<file path="src/rtl/fifo_to_axis.sv">
// Drains a fixed number of words from a first-word-fall-through FIFO onto an
// AXI-Stream master port, marking the final beat with tlast and pulsing o_done.
module fifo_to_axis #(
  parameter int DATA_WIDTH = 32,
  parameter int LEN_WIDTH  = 16
) (
  input  logic                  clk,
  input  logic                  reset_n,
  input  logic                  i_start,
  input  logic [LEN_WIDTH-1:0]  i_len,
  output logic                  o_busy,
  output logic                  o_done,
  output logic                  o_fifo_rd,
  input  logic [DATA_WIDTH-1:0] i_fifo_data,
  input  logic                  i_fifo_empty,
  output logic [DATA_WIDTH-1:0] m_axis_tdata,
  output logic                  m_axis_tvalid,
  input  logic                  m_axis_tready,
  output logic                  m_axis_tlast
);

  localparam logic [LEN_WIDTH-1:0] ONE = LEN_WIDTH'(1);

  typedef enum logic [1:0] {
    IDLE,
    RUN,
    LAST
  } state_t;

  state_t               state;
  state_t               state_next;
  logic [LEN_WIDTH-1:0] len_q;
  logic [LEN_WIDTH-1:0] pop_cnt;
  logic                 start_ok;
  logic                 handshake;
  logic                 last_pop;

  assign start_ok  = (state == IDLE) && i_start;
  assign handshake = m_axis_tvalid && m_axis_tready;
  // pop_cnt < len_q whenever a pop happens, so the increment never wraps.
  assign last_pop  = o_fifo_rd && ((pop_cnt + ONE) == len_q);

  // NOTE: sequential state uses non-blocking assignments so every register
  // samples pre-edge values regardless of process evaluation order.
  always_ff @(posedge clk or negedge reset_n) begin
    if (!reset_n) begin
      state <= IDLE;
    end else begin
      state <= state_next;
    end
  end

  // NOTE: defaults at the top of combinational processes prevent latches on
  // paths that do not assign every output.
  always_comb begin
    state_next = state;
    unique case (state)
      IDLE:    if (start_ok && (i_len != '0)) state_next = RUN;
      RUN:     if (last_pop) state_next = LAST;
      LAST:    if (handshake && m_axis_tlast) state_next = IDLE;
      default: state_next = IDLE;
    endcase
  end

  always_comb begin
    o_busy    = (state != IDLE);
    o_fifo_rd = (state == RUN) && !i_fifo_empty && (!m_axis_tvalid || m_axis_tready);
  end

  // Output skid register: a pop refills it, an accepted beat with no refill empties it.
  always_ff @(posedge clk or negedge reset_n) begin
    if (!reset_n) begin
      len_q         <= '0;
      pop_cnt       <= '0;
      m_axis_tdata  <= '0;
      m_axis_tvalid <= 1'b0;
      m_axis_tlast  <= 1'b0;
      o_done        <= 1'b0;
    end else begin
      o_done <= (start_ok && (i_len == '0)) ||
                ((state == LAST) && handshake && m_axis_tlast);
      if (start_ok) begin
        len_q   <= i_len;
        pop_cnt <= '0;
      end
      if (o_fifo_rd) begin
        m_axis_tdata  <= i_fifo_data;
        m_axis_tvalid <= 1'b1;
        m_axis_tlast  <= last_pop;
        pop_cnt       <= pop_cnt + ONE;
      end else if (handshake) begin
        m_axis_tvalid <= 1'b0;
        m_axis_tlast  <= 1'b0;
      end
    end
  end

endmodule
</file>
<file path="config.mk">
export PLATFORM = ihp-sg13g2
export DESIGN_NAME = fifo_to_axis
export DESIGN_NICKNAME = d
export VERILOG_FILES = /design/src/rtl/fifo_to_axis.sv
export SDC_FILE = /design/constraint.sdc
export NUM_CORES = 1
export LEC_CHECK = 0
export BUFFER_PORTS_ARGS = -buffer_cell sg13g2_buf_2
export CORE_ASPECT_RATIO = 0.6
export CORE_MARGIN = 17
export CORE_UTILIZATION = 48
export CTS_CLUSTER_DIAMETER = 100
export CTS_CLUSTER_SIZE = 8
export DETAILED_ROUTE_END_ITERATION = 16
export PLACE_DENSITY = 0.74
export RECOVER_POWER = 50
export SETUP_SLACK_MARGIN = 0.2
export SYNTH_ARGS = -nofsm -noshare
export SYNTH_HDL_FRONTEND = slang
export SYNTH_SLANG_ARGS = --single-unit
export TNS_END_PERCENT = 5
</file>
<file path="constraint.sdc">
create_clock -name clk -period 1.45 [get_ports clk]
set_clock_uncertainty 0.2 [all_clocks]
set_input_delay 0.29 -clock clk [delete_from_list [all_inputs] [get_ports clk]]
set_output_delay 0.29 -clock clk [all_outputs]
set_load 0.01 [all_outputs]
</file>
==> out/metrics.yaml, run 1 <==
via_per_inst: 5.93
worst_slack_ns: -0.135
ctsLongestPathBuffers: 2
wl_metal3_mm: 6.48
cts_tree: "built"
antenna_left: 0
status: "finished with violations"
switchingPower_w: 0.00143
min_from: "i_len[4]"
syn_avg_cell_area_um2: 20.6
drc_errors: 0
vias: 3115
drv_slew: 0
seq_power_share_pct: 47.3
cts_num_sinks: 69
syn_area_um2: 6010
fin_nets: 565
place_ws_ns: -0.134
syn_inst: 292
slew-limit-headroom_pct: 91.0
power_density_nw_per_um2: 764
synth_cell_types: 27
arrival_ns: 1.55
r2r_cells: 9
diodes: 0
period_share_pct: 109
drive_gt1_share_pct: 27.6
insertion_delay_ns: 0.29
final_common_cell: "buf_2"
dp_hpwl_mm: 10.2
yosysWarnings: 1
grt_max_degree: 17
antenna_found_initial: 0
fp.dieW_um: 178
clockRootBuffer: "buf_8"
initial_core_util_pct: 50.2
htree_levels: 4
violations: "fanout limit, setup timing"
p_comb_share_pct: 18.8
start_kind: "register"
tightest_slew_ns: 0.226
hold_viol: 0
cts.clk_slew.worst_paths_ns: 0.03
cts_made_buffers: 17
core-area_um2: 12000
cp-startpoint: "pop_cnt[4]"
gp_congestion: 0.535
wl_per_cell_um: 28.3
drtIter0Drc: 179
metal4WireLength_um: 591
grt_usage_pct: 9.58
fp-row-count: 22
synth-seq-cells: 69
timing.rr.start: "pop_cnt[4]"
num_tap_cells: 0
clock_power_share_pct: 33.9
leakage_nw: 271
path_class: "register to register"
ioPinCount: 90
drt-metal2-wl_mm: 7.80
drt_wl_total_mm: 14.9
numPortBuffers: 89
grt_first_pass_wirelength_mm: 23.0
dieHeight_um: 121
rsz0062_at_grt: "yes"
setup_viol: 12
hold_class: "input port to register"
most-common-layout-cells: "buf_2 (92), buf_1 (63), dfrbpq_1 (62)"
synth_nets: 345
first_pass_iters: 4
synth_ff_type: "dfrbpq_1"
die-area_um2: 21500
drv_fanout: 1
required_ns: 1.42
endpoint_kind: "register"
internal_power_w: 0.00561
worstHoldPathCells: 2
power.share.switching_pct: 20.4
grt_pass1_vias: 3303
max_freq_mhz: 631
irDropWorstVdd_mv: 8.99
placed_cell_area_um2: 7420
syn_to_final_growth_pct: 53.5
seq_area_frac_synth_pct: 56.3
crit_fanout: 4
drv_cap: 0
design_area_um2: 9220
grt_overflow: 0
post-route-min-period_ns: 1.58
## layout make-up
type / count / area [µm²]
timing repair buffer: 214 / 2400
clock inverter: 11 / 59.9
fill: 444 / 2750
clock buffer: 21 / 778
sequential: 69 / 3390
inverter: 7 / 39.9
multi-input combinational: 203 / 2550
## sequential cells by signal, summed over array words and instances, names as in the netlist
name and flops:
len_q 16, m_axis_tvalid 1, pop_cnt 16, m_axis_tlast 1, state 2, o_done 1, m_axis_tdata 32
## cells by family after synthesis
logic type | count (synthesis) | synth area share [%]
compound gates | 43 | 7.01
xor+xnor | 16 | 3.87
buf+inv | 20 | 2.24
flops | 69 | 56.3
mux | 54 | 16.3
simple gates | 90 | 14.3
## Yosys cell counts, types with 8 or more instances
cell type | number | area, µm²
o21ai_1 | 26 | 236
xnor2_1 | 12 | 174
mux2_1 | 54 | 980
nand2_1 | 14 | 102
nor2_1 | 10 | 72.6
buf_1 | 12 | 87.1
nand3_1 | 11 | 99.8
nor4_1 | 8 | 87.1
dfrbpq_1 | 69 | 3380
nand4_1 | 9 | 98.0
nor2b_1 | 8 | 72.6
## power by group through the flow
stage	Clock [W]	Sequential [W]	Combinational [W]
after floorplan	0	0.00334	0.000671
after global placement	0	0.00333	0.00113
after detailed placement	0	0.00335	0.00115
after CTS	0.00241	0.00333	0.00128
after global routing	0.00250	0.00337	0.00143
final	0.00239	0.00333	0.00132
## critical path, stage by stage (launching register included)
cell and delay [ns]:
dfrbpq_2 0.18, nand4_1 0.14, buf_4 0.12, nor4_2 0.18
buf_8 0.13, mux2_1 0.16, a22oi_1 0.14, buf_1 0.11
nor2b_1 0.04, a21oi_1 0.07
## per-layer routing
metal	share of wire [%]	global-route usage [%]
Metal3	44	15.2
Metal2	52	24.1
Metal5	0	0
Metal4	4.0	0.0429
## path summary, 6_finish.rpt
kind	end	slack, ns
max	state[0]	-0.13
min	len_q[4]	0.01
max reg2reg	state[0]	-0.13
min reg2reg	m_axis_tdata[3]	0.12
max in group asynchronous	m_axis_tdata[2]	0.41
min in group asynchronous	len_q[4]	0.14
## what timing repair did
action / in CTS / in global routing
setup buffers: 6 / 5
hold buffers: 45 / 0
resized for setup: 23 / 9
hold endpoints to repair: 45 / 0
pin swaps: 11 / 19
setup endpoints to repair: 63 / 53
## stage by stage
step	TNS, ns	cells	util [%]	power (W)	hold slack (ns)
after global routing	-1.91	525	77.0	0.00730	0.00427
after floorplan	-0.273	292	-	0.00401	0.0762
after global placement	-0.754	437	62.0	0.00447	0.107
after CTS	-0.311	520	76.5	0.00702	0.00254
after detailed placement	-1.12	437	62.0	0.00450	0.109
final	-0.686	525	77.0	0.00704	0.0100
No activity file was read; power rests on OpenSTA's default activity.
==> run 2: changes to the inputs <==
--- a/config.mk
+++ b/config.mk
@@ -12,6 +12,7 @@
 export CTS_CLUSTER_DIAMETER = 100
 export CTS_CLUSTER_SIZE = 8
 export DETAILED_ROUTE_END_ITERATION = 16
+export HOLD_SLACK_MARGIN = 0.06
 export PLACE_DENSITY = 0.74
 export RECOVER_POWER = 50
 export SETUP_SLACK_MARGIN = 0.2
==> run 2 against run 1 <==
Net effect:
- the run still ends with fanout limit, setup timing unresolved
- via count is 3.0% higher
- first-iteration DRC count rose by 30%
- largest cell class unchanged
- wire length is 3.0% higher
- non-clock buffer count grew 5
- fmax fell by 3.9%
- global-route usage barely moved
- critical endpoint is now state[1]
- die area is the same
- hold slack gained 0.096 ns
- sequential share of layout area down 0.30 points
- utilization up 0.59 points
- critical path type unchanged
- combinational power about the same
==> out/metrics.yaml, run 2 (same netlist as run 1, synthesis figures left out) <==
status: "finished with violations"  # unchanged
violations: "fanout limit, setup timing"  # unchanged
max_freq_mhz: 607  # was 631 MHz
drtIter0Drc: 233  # was 179
path_class: "register to register"  # unchanged
slew-limit-headroom_pct: 90.9  # was 91.0%
insertion_delay_ns: 0.29  # about the same
drc_errors: 0  # unchanged
numPortBuffers: 89  # unchanged
setup_viol: 18  # was 12
ctsLongestPathBuffers: 2  # unchanged
irDropWorstVdd_mv: 8.95  # was 8.99 mV
worst_hold_slack_ns: 0.106  # was 0.0100 ns
post-route-min-period_ns: 1.65  # was 1.58 ns
dieHeight_um: 121  # unchanged
drv_slew: 0  # unchanged
worst_slack_ns: -0.198  # was -0.135 ns
drive_gt1_share_pct: 23.0  # was 27.6%
antenna_found_initial: 0  # unchanged
cts.clk_slew.worst_paths_ns: 0.03  # about the same
drv_fanout: 1  # unchanged
leakage_nw: 267  # was 271 nW
critPathTopFamily: "simple AND/OR/NAND/NOR gates"  # unchanged
start_kind: "register"  # unchanged
power_density_nw_per_um2: 759  # was 764 nW/µm²
grt_overflow: 0  # unchanged
via_per_inst: 6.05  # was 5.93
wl_per_cell_um: 28.9  # was 28.3 µm
grt_pass1_vias: 3306  # was 3303
htree_levels: 4  # unchanged
most-common-layout-cells: "buf_1 (84), buf_2 (70), dfrbpq_1 (63)"  # was buf_2 (92), buf_1 (63), dfrbpq_1 (62)
dp_hpwl_mm: 10.2  # unchanged
drt_wl_total_mm: 15.3  # was 14.9 mm
vias: 3207  # was 3115
cts_made_buffers: 17  # unchanged
critPathMaxStageDelay_ns: 0.25  # was 0.18 ns
cpMaxStageDelayCell: "or4_1"  # was dfrbpq_2
cts_tree: "built"  # unchanged
antenna_left: 0  # unchanged
drv_cap: 0  # unchanged
arrival_ns: 1.62  # was 1.55 ns
top_regs: "m_axis_tdata x32, len_q x16, pop_cnt x16"  # unchanged
hold_viol: 0  # unchanged
clockRootBuffer: "buf_8"  # unchanged
required_ns: 1.42  # about the same
endpoint_kind: "register"  # unchanged
first_pass_iters: 4  # unchanged
die-area_um2: 21500  # unchanged
gp_congestion: 0.535  # unchanged
cp_cell_sequence: "buf_1 -> and3_1 -> nand3_1 -> xnor2_1 -> nand4_1 -> or4_1 -> nand2_1"  # was nand4_1 -> buf_4 -> nor4_2 -> buf_8 -> mux2_1 -> a22oi_1 -> buf_1 -> nor2b_1 -> a21oi_1
crit_fanout: 7  # was 4
largest_reg_flops: 32  # unchanged
ioPinCount: 90  # unchanged
period_share_pct: 114  # was 109%
tightest_slew_ns: 0.229  # was 0.226 ns
timing.critical_path.buf_inv: 1  # was 3
fp-row-count: 22  # unchanged
final_common_cell: "buf_1"  # was buf_2
initial_core_util_pct: 50.2  # unchanged
rsz0062_at_grt: "yes"  # unchanged
regMostFlops: "m_axis_tdata"  # unchanged
num_tap_cells: 0  # unchanged
fin_nets: 570  # was 565
diodes: 0  # unchanged
fp.dieW_um: 178  # unchanged
cts_num_sinks: 69  # unchanged
grt_first_pass_wirelength_mm: 22.9  # was 23.0 mm
hold_class: "register to register"  # was input port to register
syn_to_final_growth_pct: 54.7  # was 53.5%
power_w: 0.00706  # was 0.00704 W
grt_usage_pct: 9.58  # about the same
core-area_um2: 12000  # unchanged
grt_max_degree: 17  # unchanged
-- run 2: cell count changes in the layout (fill, tap and decap cells not counted) --
| cell | change |
|---|---|
| buf_16 | +1 |
| dfrbpq_1 | +1 |
| buf_1 | +21 |
| buf_2 | -22 |
| buf_8 | -1 |
| dlygate4sd3_1 | +6 |
| dfrbpq_2 | -1 |
-- run 2: path summary, 6_finish.rpt --
kind,from,end,slack (ns),cells after the start
worst min-delay path,state[0],o_done,0.11,1
min in group asynchronous,reset_n,len_q[4],0.50,2
max in group asynchronous,reset_n,pop_cnt[14],0.09,4
worst min register to register,state[0],o_done,0.11,1
worst max register to register,pop_cnt[2],state[1],-0.20,7
worst max-delay path,pop_cnt[2],state[1],-0.20,7
-- run 2: what timing repair did --
item	CTS	global route
setup endpoints to repair	63	60
pin swaps	11	16
setup buffers	6	4
cloned	0	0
gates resized for setup	23	12
hold buffers	51	0
endpoints found under the hold margin	51	0
-- run 2: layer usage --
metal   vias to the layer above  wire length, µm  global-route usage (%)
Metal5                        -                2                       0
Metal3                      134             6630                    15.1
Metal4                        2              649                  0.0429
Metal2                     1507             8040                    24.4
Metal1                     1564                -                       -
-- run 2: metrics by stage --
step	std cells	setup WS (ns)	util (%)	cell area [µm²]	TNS [ns]
after floorplan	292	-0.106	-	6040	-0.273
after global placement	437	-0.0765	62.0	7420	-0.754
after detailed placement	437	-0.134	62.0	7420	-1.12
after CTS	526	-0.0830	77.3	9260	-0.311
after global routing	530	-0.279	77.6	9290	-2.76
final	530	-0.198	77.6	9290	-1.30
-- run 2: cell type report --
type,instances,area [µm²]
multi-input cells,203,2550
flip-flops and latches,69,3390
clock inverters,11,59.9
clock buffers,21,778
inverters,7,39.9
fillers,442,2680
repair buffers,219,2470
-- run 2: report_power, final --
part	internal (W)	switching (W)	total (W)
clock network	0.00170	0.000702	0.00240
registers	0.00313	0.000191	0.00333
logic	0.000763	0.000566	0.00133
==> run 3: changes to the inputs <==
--- a/config.mk
+++ b/config.mk
@@ -13,6 +13,7 @@
 export CTS_CLUSTER_SIZE = 8
 export DETAILED_ROUTE_END_ITERATION = 16
 export HOLD_SLACK_MARGIN = 0.06
+export MAX_ROUTING_LAYER = Metal4
 export PLACE_DENSITY = 0.74
 export RECOVER_POWER = 50
 export SETUP_SLACK_MARGIN = 0.2
==> run 3 against run 2 <==
Net effect:
- hold slack improved by 0.0073 ns
- global-route usage is 3.8 points higher
- cell count stayed put
- clock power hardly changed
- the run still ends with fanout limit, setup timing unresolved
- wire length down 0.16%
- highest routed layer is now Metal4
- critical path type unchanged
- via count is 1.3% lower
==> out/metrics.yaml, run 3 (same netlist as run 1, synthesis figures left out) <==
status: "finished with violations"  # unchanged
violations: "fanout limit, setup timing"  # unchanged
leakage_nw: 267  # about the same
cp_cell_sequence: "buf_1 -> and3_1 -> nand3_1 -> xnor2_1 -> nand4_1 -> or4_1 -> nand2_1"  # unchanged
r2r_cells: 7  # unchanged
rrSetupSlack_ns: -0.19  # was -0.20 ns
regMostFlops: "m_axis_tdata"  # unchanged
most-common-layout-cells: "buf_1 (85), buf_2 (69), dfrbpq_1 (63)"  # was buf_1 (84), buf_2 (70), dfrbpq_1 (63)
timing.rr.start: "pop_cnt[2]"  # unchanged
first_pass_iters: 4  # unchanged
worst_slack_ns: -0.188  # was -0.198 ns
core-area_um2: 12000  # unchanged
drt_wl_total_mm: 15.3  # about the same
fp-row-count: 22  # unchanged
stdcell_count: 530  # unchanged
antenna_left: 0  # unchanged
min_from: "state[0]"  # unchanged
cts_made_buffers: 17  # unchanged
grt_usage_pct: 13.4  # was 9.58%
fp.dieW_um: 178  # unchanged
dp_cells: 437  # unchanged
period_share_pct: 113  # was 114%
cts_num_sinks: 69  # unchanged
drtIter0Drc: 254  # was 233
placed_cell_area_um2: 7420  # unchanged
metal4WireLength_um: 540  # was 649 µm
num_tap_cells: 0  # unchanged
power_density_nw_per_um2: 759  # about the same
clockRootBuffer: "buf_8"  # unchanged
htree_levels: 4  # unchanged
cts_tree: "built"  # unchanged
min_to: "o_done"  # unchanged
design_area_um2: 9290  # about the same
final.setup.tns_ns: -1.44  # was -1.30 ns
largest_reg_flops: 32  # unchanged
critPathMaxStageDelay_ns: 0.26  # was 0.25 ns
cts.clk_slew.worst_paths_ns: 0.03  # about the same
die-area_um2: 21500  # unchanged
ioPinCount: 90  # unchanged
top_regs: "m_axis_tdata x32, len_q x16, pop_cnt x16"  # unchanged
drv_slew: 0  # unchanged
vias: 3165  # was 3207
diodes: 0  # unchanged
wl_metal3_mm: 6.60  # was 6.63 mm
gp_congestion: 0.667  # was 0.535
drv_fanout: 1  # unchanged
initial_core_util_pct: 50.2  # unchanged
fin_nets: 570  # unchanged
antenna_found_initial: 0  # unchanged
rsz0062_at_grt: "yes"  # unchanged
timing.rr.end: "state[1]"  # unchanged
required_ns: 1.42  # about the same
dp_hpwl_mm: 10.2  # unchanged
max_freq_mhz: 611  # was 607 MHz
path_class: "register to register"  # unchanged
hold_class: "register to register"  # unchanged
grt_first_pass_wirelength_mm: 23.0  # was 22.9 mm
start_kind: "register"  # unchanged
tightest_slew_ns: 0.228  # was 0.229 ns
ctsLongestPathBuffers: 2  # unchanged
insertion_delay_ns: 0.29  # about the same
drt-metal2-wl_mm: 8.16  # was 8.04 mm
grt_overflow: 0  # unchanged
hold_viol: 0  # unchanged
arrival_ns: 1.61  # was 1.62 ns
dieHeight_um: 121  # unchanged
syn_to_final_growth_pct: 54.7  # about the same
worstHoldPathCells: 1  # unchanged
worst_hold_slack_ns: 0.114  # was 0.106 ns
slew-limit-headroom_pct: 90.9  # about the same
grt_max_degree: 17  # unchanged
grt_pass1_vias: 3326  # was 3306
drive_gt1_share_pct: 22.8  # was 23.0%
via_per_inst: 5.97  # was 6.05
post-route-min-period_ns: 1.64  # was 1.65 ns
crit_fanout: 7  # unchanged
drc_errors: 0  # unchanged
numPortBuffers: 89  # unchanged
final_common_cell: "buf_1"  # unchanged
endpoint_kind: "register"  # unchanged
cpMaxStageDelayCell: "or4_1"  # unchanged
wl_per_cell_um: 28.9  # about the same
irDropWorstVdd_mv: 8.95  # about the same
drv_cap: 0  # unchanged
setup_viol: 19  # was 18
==> run 3: power breakdown <==
| part | switching [W] | internal [W] |
|---|---|---|
| clock network | 0.000696 | 0.00170 |
| logic | 0.000568 | 0.000760 |
| registers | 0.000190 | 0.00313 |
==> run 3: metal layers <==
metal / vias up / track usage (%) / part of all wire, %
Metal5: - / - / 0
Metal4: 0 / 0.0429 / 3.5
Metal3: 96 / 15.1 / 43
Metal2: 1503 / 24.4 / 53
Metal1: 1566 / - / -
==> run 3: stage by stage <==
step	setup slack, ns	utilization [%]	total power [W]
6_report	-0.188	77.6	0.00705
3_3_place_gp	-0.0765	62.0	0.00447
2_1_floorplan	-0.106	-	0.00401
4_1_cts	-0.0830	77.3	0.00703
3_5_place_dp	-0.134	62.0	0.00450
5_1_grt	-0.284	77.6	0.00730
==> run 3: worst max-delay path: cells and delay by family, from the launching register on <==
kind	cells	cell delay (ns)
buffers and inverters	1	0.17
and+or+nand+nor	5	0.84
DFF	1	0.18
xor gates and xnor gates	1	0.13
==> run 3: area by class of cell <==
type                            instances  area [µm²]
Clock buffer                           21         778
Multi-Input combinational cell        203        2550
Sequential cell                        69        3390
Inverter                                7        39.9
Fill cell                             443        2680
Clock inverter                         11        59.9
Timing Repair Buffer                  219        2470
==> run 3: timing repair <==
item                                   in CTS  in global routing
setup buffers                               6                  4
hold buffers                               51                  0
pin swaps                                  11                 16
resized for setup                          23                 11
setup endpoints to repair                  63                 60
endpoints found under the hold margin      51                  0
==> run 3: how the worst max path moves through the flow <==
stage | slack, ns | from | endpoint | depth (start not counted)
4_1_cts | -0.08 | pop_cnt[5] | state[0] | 9
2_1_floorplan | -0.11 | pop_cnt[5] | m_axis_tlast | 6
5_1_grt | -0.28 | pop_cnt[2] | m_axis_tlast | 7
6_report | -0.19 | pop_cnt[2] | state[1] | 7
3_5_place_dp | -0.13 | m_axis_tready | pop_cnt[8] | 9
3_3_place_gp | -0.08 | m_axis_tready | pop_cnt[8] | 9
